--- config.mk ---
export PLATFORM = ihp-sg13g2
export DESIGN_NAME = mem_port_arbiter
export DESIGN_NICKNAME = d
export VERILOG_FILES = /design/src/rtl/mem_port_arbiter.sv
export SDC_FILE = /design/constraint.sdc
export NUM_CORES = 1
export LEC_CHECK = 0
export ABC_CLOCK_PERIOD_IN_PS = 1400
export BUFFER_PORTS_ARGS = -buffer_cell sg13g2_buf_2
export CORE_AREA = 25 25 130 102
export CTS_CLUSTER_DIAMETER = 200
export CTS_CLUSTER_SIZE = 7
export DETAILED_ROUTE_END_ITERATION = 6
export DIE_AREA = 0 0 155 127
export GPL_ROUTABILITY_DRIVEN = 0
export GPL_TIMING_DRIVEN = 0
export HOLD_SLACK_MARGIN = 0.06
export PLACE_DENSITY = 0.92
export SKIP_CTS_REPAIR_TIMING = 1
export SLEW_MARGIN = 20
export SYNTH_ARGS = -nofsm -noshare
export SYNTH_HDL_FRONTEND = slang
export SYNTH_SLANG_ARGS = --single-unit
--- constraint.sdc ---
create_clock -name clock -period 1.4 [get_ports clock]
set_input_delay 0.07 -clock clock [delete_from_list [all_inputs] [get_ports clock]]
set_output_delay 0.07 -clock clock [all_outputs]
set_load 0.05 [all_outputs]
--- src/rtl/mem_port_arbiter.sv ---
// mem_port_arbiter: shares one single-port memory between fetch and load/store requesters.
// Optional MEM_ARB_PERF_COUNTERS_EN adds saturating per-requester stall counters.
module mem_port_arbiter #(
    parameter int ADDRESS_BITS = 16,
    parameter int DATA_WIDTH   = 32,
    parameter int MEM_LATENCY  = 1,
    parameter int MAX_D_STREAK = 4
) (
    input  logic                    clock,
    input  logic                    reset,
    input  logic                    i_req,
    input  logic [ADDRESS_BITS-1:0] i_addr,
    output logic                    i_gnt,
    output logic                    i_rvalid,
    output logic [DATA_WIDTH-1:0]   i_rdata,
    input  logic                    d_req,
    input  logic                    d_we,
    input  logic [ADDRESS_BITS-1:0] d_addr,
    input  logic [DATA_WIDTH-1:0]   d_wdata,
    output logic                    d_gnt,
    output logic                    d_rvalid,
    output logic [DATA_WIDTH-1:0]   d_rdata,
    output logic                    mem_en,
    output logic                    mem_we,
    output logic [ADDRESS_BITS-1:0] mem_addr,
    output logic [DATA_WIDTH-1:0]   mem_wdata,
    input  logic [DATA_WIDTH-1:0]   mem_rdata
`ifdef MEM_ARB_PERF_COUNTERS_EN
    ,
    output logic [31:0]             perf_i_stall,
    output logic [31:0]             perf_d_stall
`endif
);
    typedef enum logic {IDLE, BUSY} state_t;
    state_t     state, state_n;
    logic [2:0] lat_cnt, lat_cnt_n;
    logic       owner, owner_n;
    logic [3:0] streak, streak_n;
    logic       done, free;
    always_ff @(posedge clock or negedge reset)
        if (!reset) begin
            state   <= IDLE;
            lat_cnt <= '0;
            owner   <= 1'b0;
            streak  <= '0;
        end else begin
            state   <= state_n;
            lat_cnt <= lat_cnt_n;
            owner   <= owner_n;
            streak  <= streak_n;
        end
    // owner: 1 = data requester; grants are gated by reset so nothing issues while held
    always_comb begin
        done      = state == BUSY && lat_cnt == 3'd1;
        free      = reset && (state == IDLE || done);
        d_gnt     = free && d_req && !(i_req && streak == 4'(MAX_D_STREAK));
        i_gnt     = free && i_req && !d_gnt;
        mem_en    = i_gnt || d_gnt;
        mem_we    = d_gnt && d_we;
        mem_addr  = d_gnt ? d_addr : i_addr;
        mem_wdata = d_gnt ? d_wdata : '0;
        i_rvalid  = done && !owner;
        d_rvalid  = done && owner;
        i_rdata   = i_rvalid ? mem_rdata : '0;
        d_rdata   = d_rvalid ? mem_rdata : '0;
        state_n   = mem_en ? BUSY : done ? IDLE : state;
        lat_cnt_n = mem_en ? 3'(MEM_LATENCY) : state == BUSY ? lat_cnt - 3'd1 : lat_cnt;
        owner_n   = mem_en ? d_gnt : owner;
        streak_n  = (!i_req || i_gnt) ? '0 :
                    (d_gnt && streak != 4'(MAX_D_STREAK)) ? streak + 4'd1 : streak;
    end
`ifdef MEM_ARB_PERF_COUNTERS_EN
    always_ff @(posedge clock or negedge reset)
        if (!reset) begin
            perf_i_stall <= '0;
            perf_d_stall <= '0;
        end else begin
            if (i_req && !i_gnt && perf_i_stall != '1) perf_i_stall <= perf_i_stall + 32'd1;
            if (d_req && !d_gnt && perf_d_stall != '1) perf_d_stall <= perf_d_stall + 32'd1;
        end
`endif
endmodule

* Yosys cells after proc, flatten, opt, wreduce, memory -nomap -nowiden *
Cells that the tools add are included.

operators by class
  $add $sub $neg = 2
  multipliers = 0
  div/mod/pow operators = 0
  $lt $le $gt $ge = 0
  equality and inequality tests = 3
  shift operators = 0
  muxes and demuxes = 10
  bitwise operators = 1
  reductions and logical operators = 21

operator list
  cell                                                                    count
  32-bit 2-to-1 mux                                                       3
  16-bit 2-to-1 mux                                                       1
  1-bit logical AND                                                       11
  4-bit 2-to-1 mux                                                        2
  3-bit 2-to-1 mux                                                        2
  2-bit nonzero test                                                      3
  4-bit by 1-bit adder with 4-bit output (second input constant)          1
  4-bit by 3-bit equality test with 1-bit output (second input constant)  1
  1-bit zero test                                                         4
  4-bit by 3-bit != test with 1-bit output (second input constant)        1
  3-bit by 1-bit equality test with 1-bit output (second input constant)  1
  1-bit logical OR                                                        3
  3-bit by 1-bit subtractor with 3-bit output (second input constant)     1
  1-bit 2-to-1 mux                                                        2
  1-bit inverter                                                          1

storage, ports and cells
  register bits = 9
  latch bits = 0
  bits in writable memories = 0
  memory bits (read-only) = 0
  word-level logic and storage cells = 41
  memories = 0

* Longest topological paths before layout *
Gate-level depths: netlist of run 1.

  word-level depth = 10
  depth in mapped cells = 7
  mapped depth without buffers = 4

* Worst setup path after synthesis of run 1 *
Ideal clock, no wire load.

  path kind = flip-flop to output port
  from = register lat_cnt[0]
  to = output mem_addr[0]
  arrival time = 1.053 ns
  required time = 1.330 ns
  slack = 0.277 ns
  cell stages (with the launch flop) = 8
  buffers on the path = 3
  cell sequence = dfrbpq_1 nor2b_2 a21o_2 buf_8 and3_1 buf_8 buf_16 mux2_1

on the way
  longest elaborated chain between the ends = 7

RTL lines
  element                                         RTL line  text
  start, declared                                 36        logic [2:0] lat_cnt, lat_cnt_n;
  start signal, assigned                          48        lat_cnt <= lat_cnt_n;
  3-bit by 1-bit equality test with 1-bit output  54        done = state == BUSY && lat_cnt == 3'd1;
  1-bit logical AND                               54
  1-bit logical OR                                55        free = reset && (state == IDLE || done);
  1-bit logical AND                               55
  1-bit logical AND (2 in series)                 56        d_gnt = free && d_req && !(i_req && streak == 4'(MAX_D_STREAK));
  16-bit 2-to-1 mux                               60        mem_addr = d_gnt ? d_addr : i_addr;
  end, declared                                   25        output logic [ADDRESS_BITS-1:0] mem_addr,

No other way between the ends.

* Worst setup path after layout of run 1 *
  from = register lat_cnt[0]
  to = output mem_wdata[19]

on the way
  longest elaborated chain between the ends = 7

RTL lines
  element                                         RTL line  text
  3-bit by 1-bit equality test with 1-bit output  54
  1-bit logical AND                               54
  1-bit logical OR                                55
  1-bit logical AND                               55
  1-bit logical AND (2 in series)                 56
  32-bit 2-to-1 mux                               61        mem_wdata = d_gnt ? d_wdata : '0;
  end, declared                                   26        output logic [DATA_WIDTH-1:0] mem_wdata,

No other way between the ends.

==> metrics.md, run 1 <==
| Metric | Value |
|---|---|
| Status | `complete, no violations` |
| Starting Density | `about a third` |
| Pre-CTS WS | `-0.273 ns` |
| Max_cap viols | `0` |
| Max Clock Skew | `0.00162 ns` |
| Slew margin rel. | `approximately nine tenths` |
| Maximum vdd drop | `approximately 8 mV` |
| Total number of yosys warnings | `1` |
| Critical path startpoint category | `register` |
| DRT iter0 DRCs | `a little over 100` |
| Cell depth of the worst flop-to-flop path | `7` |
| Max-fanout violation count | `0` |
| CP arrival | `1.29 ns` |
| DP HPWL | `around 12000 µm` |
| Commonest cells after routing, fill and taps aside | `buf_2 (172), and2_1 (94), buf_8 (37)` |
| Chip height | `127 µm` |
| FP Rows | `19` |
| Clock period minus final worst setup slack | `1.36 ns` |
| Worst Path Max Fanout | `8` |
| Netlist cell types | `23` |
| Die Width | `about 160 µm` |
| DRC viols | `0` |
| Number of global-route vias before repair | `2115` |
| Sink Count | `9` |
| Sequential area share after synthesis | `17.4%` |
| Final hold viol count | `0` |
| Total track usage | `8.79%` |
| Vias | `between 2000 and 2500` |
| Clock H-tree levels | `1` |
| WHS | `approximately 0.11 ns` |
| LEAKAGE | `slightly above 0.2 µW` |
| Final wirelength | `14600 µm` |
| Worst slew pin tran | `roughly 0.27 ns` |
| Mapped Cells | `approximately 190` |
| Router iterations before antenna repair | `4` |
| Reg-to-reg startpoint | `streak[2]` |
| Core area | `roughly 7500 µm²` |
| Power Density | `651 nW/µm²` |
| Final period utilization | `between 90% and 100%` |
| RSZ-0062 raised after global routing | `yes` |
| Syn Nets | `about 290` |
| Total die area | `between 15000 and 20000 µm²` |
| Vias per Instance | `roughly 5` |
| Antenna diodes | `0` |
| Final worst slack | `around 0.036 ns` |
| Routed Antenna Nets | `0` |
| Clock root buffer master | `buf_4` |
| Num ports | `between 200 and 250` |
| IO Port Bufs | `approximately 220` |
| Critical path startpoint | `lat_cnt[0]` |
| #FFs+latches synth | `9` |
| Clock Tree Buf Depth | `2` |
| Global-route wire length before repair | `around 18000 µm` |
| Most common cell after layout, fill and taps aside | `buf_2` |
| GRT overflow | `0` |
| Synthesis-to-finish area growth | `111%` |
| Max-slew violations | `0` |
| Avg Cell Area, Syn | `approximately 13 µm²` |
| CTS tree | `done` |
| CTS Buf Count | `3` |
| Initial antenna violation count | `0` |
| Clk pin slew, worst setup/hold paths | `around 0.040 ns` |
| CP Capture Type | `primary output` |
| Share of post-route cells with drive strength above 1 | `between 60% and 70%` |
| Area of the mapped netlist | `roughly 2500 µm²` |
| Worst EP required | `between 1 and 1.5 ns` |
| Clock Latency Late Sink | `~0.17 ns` |
| Pin count of the biggest net entering global routing | `9` |
| Number of tapcells | `0` |
| Max Freq | `733 MHz` |
| NumNets Final | `536` |
| CP Class | `register to primary output` |
| Setup violators final | `0` |
| Worst r2r dst | `owner` |
| FF-to-FF setup slack | `roughly 0.39 ns` |
| Fillcell total | `around 350` |
| Routed length per placed instance | `~34 µm` |
| Worst hold path type | `input port to async pin` |
[power by group]
| part | internal (µW) | switching (µW) |
|---|---|---|
| Clock | 80.7 | 59.9 |
| Sequential | 464 | 54.4 |
| Combinational | 1220 | 1600 |
[per-stage QoR]
stage               instances  TNS, ns  total power, µW  cell area, µm²  utilization (%)
floorplan                 192        0             2260            2530                -
global placement          409        0             2900            4500             60.1
detailed placement        422    -6.14             2980            4590             61.4
CTS                       426   -13.20             3130            4640             62.0
global route              434   -0.401             3620            5350             71.5
finish                    434        0             3480            5350             71.5
[worst max path at each step]
| stage | endpoint | slack [ns] |
|---|---|---|
| final | mem_wdata[19] | 0.04 |
| after global routing | mem_wdata[16] | -0.04 |
| after CTS | mem_addr[0] | -0.28 |
| after global placement | mem_addr[8] | 0.15 |
| after detailed placement | mem_addr[0] | -0.27 |
| after floorplan | mem_addr[0] | 0.28 |
[layout make-up]
| cell class | count | area, µm² | share of cell area, % |
|---|---|---|---|
| buffer | 13 | 350 | 6.55 |
| clock inverter | 1 | 5.44 | 0.102 |
| timing repair buffer | 239 | 2770 | 51.7 |
| inverter | 7 | 38.1 | 0.712 |
| multi-input combinational | 162 | 1700 | 31.8 |
| sequential | 9 | 448 | 8.38 |
| clock buffer | 3 | 43.5 | 0.814 |
[synthesized netlist by cell type]
master	instances	area, µm²
a21o_1	1	12.7
a21o_2	1	14.5
a21oi_1	3	27.2
and2_1	99	898
and3_1	1	12.7
buf_16	2	90.7
buf_8	12	283
dfrbpq_1	9	441
inv_1	7	38.1
mux2_1	15	272
mux2_2	2	39.9
nand2_1	5	36.3
nand2b_1	4	36.3
nand3_1	10	90.7
nand4_1	3	32.7
nor2_1	4	29.0
nor2b_1	1	9.07
nor2b_2	3	38.1
nor3_1	2	18.1
nor4_2	2	43.5
o21ai_1	4	36.3
or4_1	1	14.5
xor2_1	1	14.5
[kinds of logic after synthesis]
logic type | share of synthesized area, %
AOI/OAI and AO/OA | 3.59
buffers and inverters | 16.3
muxes | 12.3
DFF | 17.4
xor gates and xnor gates | 0.574
and+or+nand+nor | 49.8
[worst max-delay path, cell delays in order, from the launching register on]
cell and delay [ns]:
dfrbpq_2 0.20, nor2b_2 0.11, a21o_2 0.13, and3_1 0.14, buf_8 0.10, buf_8 0.07
buf_2 0.10, and2_1 0.12, buf_4 0.13
[registers in the layout (all words and copies together), names as in the netlist]
name,count
lat_cnt,3
owner,1
state,1
streak,4
[layer usage]
| layer | vias up | track usage, % | wire length (µm) |
|---|---|---|---|
| Metal1 | 1103 | - | - |
| Metal2 | 1012 | 25.9 | 9760 |
| Metal3 | 68 | 11.1 | 4560 |
| Metal4 | 0 | 0 | 315 |
| Metal5 | - | 0 | 0 |
No activity file was read; power rests on OpenSTA's default activity.
==> run 2: changes to the inputs <==
--- a/config.mk
+++ b/config.mk
@@ -16,6 +16,7 @@
 export GPL_TIMING_DRIVEN = 0
 export HOLD_SLACK_MARGIN = 0.06
 export PLACE_DENSITY = 0.92
+export REMOVE_ABC_BUFFERS = 1
 export SKIP_CTS_REPAIR_TIMING = 1
 export SLEW_MARGIN = 20
 export SYNTH_ARGS = -nofsm -noshare
==> run 2 against run 1 <==
Compared with the run above:
- die area stayed put
- clock power is 3% lower
- design area is 10% lower
- hold slack worse by 0.0058 ns
- combinational power is 12% lower
- sequential share of layout area is 0.94 points higher
- sequential power hardly changed
- fmax is 0.11% higher
- wire length is 0.14% lower
- global-route usage is 0.21 points lower
- final cell count is 0.92% higher
- critical path depth stayed put
==> metrics.md, run 2 (synthesized netlist as in run 1, its figures left out) <==
| Metric | Value |
|---|---|
| Vias | `2192 (was 2183)` |
| DRC viols | `0 (unchanged)` |
| Max reg flops | `4 (unchanged)` |
| CP Capture Type | `primary output (unchanged)` |
| CP Class | `register to primary output (unchanged)` |
| CTS Buf Count | `3 (unchanged)` |
| Initial antenna violation count | `0 (unchanged)` |
| Clock H-tree levels | `1 (unchanged)` |
| Final period utilization | `97.4% (was 97.5%)` |
| Detailed-routed wire length on Metal4 | `464 µm (was 315 µm)` |
| Power Density | `656 nW/µm² (was 651 nW/µm²)` |
| Num ports | `219 (unchanged)` |
| Worst hold path type | `input port to async pin (unchanged)` |
| DRT iter0 DRCs | `198 (was 103)` |
| Core area | `7480 µm² (unchanged)` |
| Fillcell total | `399 (was 346)` |
| Clock Latency Late Sink | `0.17 ns (about the same)` |
| Maximum vdd drop | `4.08 mV (was 8.24 mV)` |
| Max-fanout violation count | `0 (unchanged)` |
| CP arrival | `1.29 ns (about the same)` |
| Pin count of the biggest net entering global routing | `9 (unchanged)` |
| Global-route wire length before repair | `17600 µm (was 18200 µm)` |
| # placed instances | `416 (was 422)` |
| CP max stage delay | `0.20 ns (about the same)` |
| Worst EP required | `1.33 ns (about the same)` |
| Max Clock Skew | `0.00143 ns (was 0.00162 ns)` |
| Total die area | `19700 µm² (unchanged)` |
| Chip height | `127 µm (unchanged)` |
| Most common cell after layout, fill and taps aside | `buf_2 (unchanged)` |
| Number of global-route vias before repair | `2073 (was 2115)` |
| IO Port Bufs | `218 (was 217)` |
| NumNets Final | `540 (was 536)` |
| RSZ-0062 raised after global routing | `yes (unchanged)` |
| Final non-filler cell total | `438 (was 434)` |
| Slew margin rel. | `90.3% (was 89.3%)` |
| Top reg by flops | `streak (unchanged)` |
| Routed length per placed instance | `33.4 µm (was 33.7 µm)` |
| Worst slew pin tran | `0.242 ns (was 0.267 ns)` |
| Clk pin slew, worst setup/hold paths | `0.04 ns (about the same)` |
| Crit-path cells | `nor2b_2 -> a21o_2 -> and3_2 -> buf_8 -> buf_16 -> buf_16 -> mux2_1 -> buf_8 (was nor2b_2 -> a21o_2 -> and3_1 -> buf_8 -> buf_8 -> buf_2 -> and2_1 -> buf_4)` |
| Leading registers by flop count | `streak: 4 flops, lat_cnt: 3 flops (unchanged)` |
| DP HPWL | `12300 µm (was 12400 µm)` |
| Final hold viol count | `0 (unchanged)` |
| Clock Tree Buf Depth | `2 (unchanged)` |
| Number of tapcells | `0 (unchanged)` |
| Metal3 wire len | `7590 µm (was 4560 µm)` |
| Sink Count | `9 (unchanged)` |
| Vias per Instance | `5.00 (was 5.03)` |
| Critical path startpoint category | `register (unchanged)` |
| Die Width | `155 µm (unchanged)` |
| Synthesis-to-finish area growth | `89.4% (was 111%)` |
| LEAKAGE | `0.215 µW (was 0.205 µW)` |
| Power Total | `3140 µW (was 3480 µW)` |
| Clock root buffer master | `buf_4 (unchanged)` |
| Routed Antenna Nets | `0 (unchanged)` |
| FP Rows | `19 (unchanged)` |
| Antenna diodes | `0 (unchanged)` |
| Final Cell Area | `4790 µm² (was 5350 µm²)` |
| Max Freq | `734 MHz (was 733 MHz)` |
| Post-layout util | `64.0% (was 71.5%)` |
| CP bufs+invs | `4 (unchanged)` |
| Starting Density | `33.8% (unchanged)` |
| Setup violators final | `0 (unchanged)` |
| Max-slew violations | `0 (unchanged)` |
| Wl on Metal2 | `6560 µm (was 9760 µm)` |
| Share of post-route cells with drive strength above 1 | `57.5% (was 61.3%)` |
| Slowest-stage cell, CP | `dfrbpq_2 (unchanged)` |
| GRT overflow | `0 (unchanged)` |
| Final wirelength | `14600 µm (about the same)` |
| Commonest cells after routing, fill and taps aside | `buf_2 (206), and2_1 (99), buf_1 (23) (was buf_2 (172), and2_1 (94), buf_8 (37))` |
| Worst Path Max Fanout | `8 (unchanged)` |
| Pre-CTS WS | `-0.536 ns (was -0.273 ns)` |
| Area after DPL | `4280 µm² (was 4590 µm²)` |
| Max_cap viols | `0 (unchanged)` |
| Crit-path leading delay family | `buffers and inverters (unchanged)` |
| Status | `complete, no violations (unchanged)` |
| Clock period minus final worst setup slack | `1.36 ns (about the same)` |
| Final worst slack | `0.0370 ns (was 0.0355 ns)` |
| Router iterations before antenna repair | `4 (unchanged)` |
| Total track usage | `8.58% (was 8.79%)` |
| CTS tree | `done (unchanged)` |
[run 2: cell count changes in the layout (fill, tap and decap cells not counted), moves of 5 or more]
| cell | before | now |
|---|---|---|
| buf_2 | 172 | 206 |
| buf_8 | 37 | 5 |
| buf_1 | 9 | 23 |
| buf_4 | 33 | 22 |
| and2_1 | 94 | 99 |
| and2_2 | 5 | 0 |
[run 2: final cells by class]
class | instances | area, µm² | share of cell area [%]
clock buffer | 3 | 43.5 | 0.909
clock inverter | 1 | 5.44 | 0.114
inverter | 7 | 39.9 | 0.833
multi-input combinational | 162 | 1690 | 35.3
sequential | 9 | 446 | 9.32
timing repair buffer | 256 | 2570 | 53.6
[run 2: routing by layer]
metal | GRT usage, % | part of all wire [%] | vias up
Metal5 | 0 | 0.021 | -
Metal4 | 0 | 3.2 | 2
Metal3 | 16.4 | 52 | 77
Metal2 | 18.0 | 45 | 1003
Metal1 | - | - | 1110
[run 2: per-stage QoR]
step / setup TNS, ns / hold WS, ns
detailed placement: -16.36 / 0.276
global route: -0.228 / 0.100
floorplan: -27.43 / 0.167
CTS: -17.70 / 0.105
finish: 0 / 0.104
global placement: -32.59 / 0.295
[run 2: path summary, 6_finish.rpt]
| check | from | end | slack, ns | cells past startpoint |
|---|---|---|---|---|
| setup / recovery | lat_cnt[0] | mem_addr[12] | 0.04 | 8 |
| hold reg to reg | lat_cnt[1] | lat_cnt[1] | 0.34 | 2 |
| max in group asynchronous | reset | lat_cnt[1] | 1.10 | 2 |
| hold / removal | reset | streak[2] | 0.10 | 1 |
| setup reg to reg | streak[2] | owner | 0.38 | 6 |
| min in group clock | d_req | streak[0] | 0.15 | 3 |
[run 2: power by group]
group	switching [µW]	total, µW	internal [µW]
clock	56.3	137	80.6
sequential	59.0	520	461
combinational	1550	2480	937
==> run 3: changes to the inputs <==
--- a/config.mk
+++ b/config.mk
@@ -15,7 +15,7 @@
 export GPL_ROUTABILITY_DRIVEN = 0
 export GPL_TIMING_DRIVEN = 0
 export HOLD_SLACK_MARGIN = 0.06
-export PLACE_DENSITY = 0.92
+export PLACE_DENSITY = 0.84
 export REMOVE_ABC_BUFFERS = 1
 export SKIP_CTS_REPAIR_TIMING = 1
 export SLEW_MARGIN = 20
==> run 3 against run 2 <==
Compared with the run above:
- sequential share of layout area fell by 0.44 points
- global-route usage up 0.076 points
- hold slack improved by 0.0029 ns
- sequential cell count unchanged
- critical path type unchanged
- critical endpoint is now mem_addr[10]
- largest cell class unchanged
- highest routed layer is now Metal4
==> metrics.md, run 3 (synthesized netlist as in run 1, its figures left out) <==
| Metric | Value |
|---|---|
| Total track usage | `8.66% (was 8.58%)` |
| Initial antenna violation count | `0 (unchanged)` |
| CP Capture Type | `primary output (unchanged)` |
| Slew margin rel. | `89.7% (was 90.3%)` |
| Clk pin slew, worst setup/hold paths | `0.04 ns (about the same)` |
| Antenna diodes | `0 (unchanged)` |
| Chip height | `127 µm (unchanged)` |
| CP arrival | `1.32 ns (was 1.29 ns)` |
| GRT overflow | `0 (unchanged)` |
| Pin count of the biggest net entering global routing | `9 (unchanged)` |
| Sink Count | `9 (unchanged)` |
| FP Rows | `19 (unchanged)` |
| WHS | `0.106 ns (was 0.104 ns)` |
| Number of global-route vias before repair | `2106 (was 2073)` |
| Slowest-stage cell, CP | `dfrbpq_2 (unchanged)` |
| Clock period minus final worst setup slack | `1.39 ns (was 1.36 ns)` |
| Metal3 wire len | `7720 µm (was 7590 µm)` |
| Final Cell Area | `5050 µm² (was 4790 µm²)` |
| Max Freq | `720 MHz (was 734 MHz)` |
| Post-layout util | `67.5% (was 64.0%)` |
| Vias per Instance | `4.98 (was 5.00)` |
| Max_cap viols | `0 (unchanged)` |
| Wl on Metal2 | `7360 µm (was 6560 µm)` |
| Crit-path cells | `nor2b_2 -> a21o_2 -> and3_2 -> buf_8 -> buf_1 -> mux2_1 -> buf_2 (was nor2b_2 -> a21o_2 -> and3_2 -> buf_8 -> buf_16 -> buf_16 -> mux2_1 -> buf_8)` |
| Final period utilization | `99.3% (was 97.4%)` |
| DP HPWL | `12300 µm (about the same)` |
| Most common cell after layout, fill and taps aside | `buf_2 (unchanged)` |
| DRC viols | `0 (unchanged)` |
| Total die area | `19700 µm² (unchanged)` |
| IO Port Bufs | `218 (unchanged)` |
| NumNets Final | `542 (was 540)` |
| Max-slew violations | `0 (unchanged)` |
| Synthesis-to-finish area growth | `99.6% (was 89.4%)` |
| RSZ-0062 raised after global routing | `yes (unchanged)` |
| Worst EP required | `1.33 ns (about the same)` |
| Setup violators final | `0 (unchanged)` |
| Share of post-route cells with drive strength above 1 | `57.5% (about the same)` |
| Clock Tree Buf Depth | `2 (unchanged)` |
| Core area | `7480 µm² (unchanged)` |
| CP bufs+invs | `3 (was 4)` |
| Routed length per placed instance | `35.1 µm (was 33.4 µm)` |
| Clock root buffer master | `buf_4 (unchanged)` |
| Final wirelength | `15400 µm (was 14600 µm)` |
| Area after DPL | `4290 µm² (was 4280 µm²)` |
| Detailed-routed wire length on Metal4 | `366 µm (was 464 µm)` |
| Clock Latency Late Sink | `0.17 ns (about the same)` |
| LEAKAGE | `0.210 µW (was 0.215 µW)` |
| Clock H-tree levels | `1 (unchanged)` |
| Status | `complete, no violations (unchanged)` |
| Worst Path Max Fanout | `6 (was 8)` |
| Top reg by flops | `streak (unchanged)` |
| DRT iter0 DRCs | `131 (was 198)` |
| Max reg flops | `4 (unchanged)` |
| Max-fanout violation count | `0 (unchanged)` |
| Maximum vdd drop | `5.65 mV (was 4.08 mV)` |
| Pre-CTS WS | `-0.474 ns (was -0.536 ns)` |
| Worst hold path type | `input port to async pin (unchanged)` |
| Num ports | `219 (unchanged)` |
| Number of tapcells | `0 (unchanged)` |
| Leading registers by flop count | `streak: 4 flops, lat_cnt: 3 flops (unchanged)` |
| Power Density | `655 nW/µm² (was 656 nW/µm²)` |
| Commonest cells after routing, fill and taps aside | `buf_2 (185), and2_1 (99), buf_4 (28) (was buf_2 (206), and2_1 (99), buf_1 (23))` |
| CP max stage delay | `0.20 ns (about the same)` |
| Die Width | `155 µm (unchanged)` |
| Critical path startpoint category | `register (unchanged)` |
| Router iterations before antenna repair | `4 (unchanged)` |
| Routed Antenna Nets | `0 (unchanged)` |
| Fillcell total | `375 (was 399)` |
| CTS Buf Count | `3 (unchanged)` |
| Starting Density | `33.8% (unchanged)` |
| CTS tree | `done (unchanged)` |
| Final worst slack | `0.0103 ns (was 0.0370 ns)` |
| CP Class | `register to primary output (unchanged)` |
| FF-to-FF setup slack | `0.35 ns (was 0.38 ns)` |
| Worst slew pin tran | `0.257 ns (was 0.242 ns)` |
| Global-route wire length before repair | `17800 µm (was 17600 µm)` |
| Vias | `2190 (was 2192)` |
| Max Clock Skew | `0.00271 ns (was 0.00143 ns)` |
| Crit-path leading delay family | `buffers and inverters (unchanged)` |
| Final hold viol count | `0 (unchanged)` |
[run 3: changes by cell type in the layout (fill, tap and decap cells not counted)]
| cell | before | now |
|---|---|---|
| buf_1 | 23 | 24 |
| nor2_1 | 3 | 4 |
| dfrbpq_2 | 3 | 4 |
| nor2_2 | 1 | 0 |
| buf_8 | 5 | 22 |
| buf_4 | 22 | 28 |
| buf_2 | 206 | 185 |
| dfrbpq_1 | 6 | 5 |
| buf_16 | 3 | 2 |
[run 3: worst paths after layout]
path / startpoint / depth (start not counted) / endpoint
max in group asynchronous: reset / 2 / lat_cnt[0]
min in group clock: d_req / 3 / streak[0]
max: lat_cnt[0] / 7 / mem_addr[10]
min reg2reg: lat_cnt[1] / 2 / lat_cnt[1]
min: reset / 1 / streak[2]
max reg2reg: streak[1] / 6 / owner
[run 3: layer usage]
layer	GRT usage (%)	share of wire [%]	vias to the layer above
Metal5	0	0	-
Metal2	18.2	48	1026
Metal4	0	2.4	0
Metal1	-	-	1114
Metal3	16.5	50	50
[run 3: area by class of cell]
class | count | area (µm²) | area share, %
Sequential cell | 9 | 448 | 8.88
Multi-Input combinational cell | 162 | 1690 | 33.4
Clock buffer | 3 | 43.5 | 0.863
Clock inverter | 1 | 5.44 | 0.108
Timing Repair Buffer | 258 | 2830 | 56.0
Inverter | 7 | 39.9 | 0.791
[run 3: where the power goes]
part | total [µW] | internal [µW] | switching [µW]
Sequential | 518 | 463 | 55.0
Combinational | 2650 | 1050 | 1600
Clock | 143 | 80.7 | 61.9
Total | 3310 | 1590 | 1710
[run 3: through the flow]
step           instances  TNS (ns)  total power, µW
2_1_floorplan        178    -27.43             2000
3_3_place_gp         396    -34.95             2650
3_5_place_dp         418    -13.80             2720
4_1_cts              422    -15.54             2870
5_1_grt              440    -0.984             3450
6_report             440         0             3310
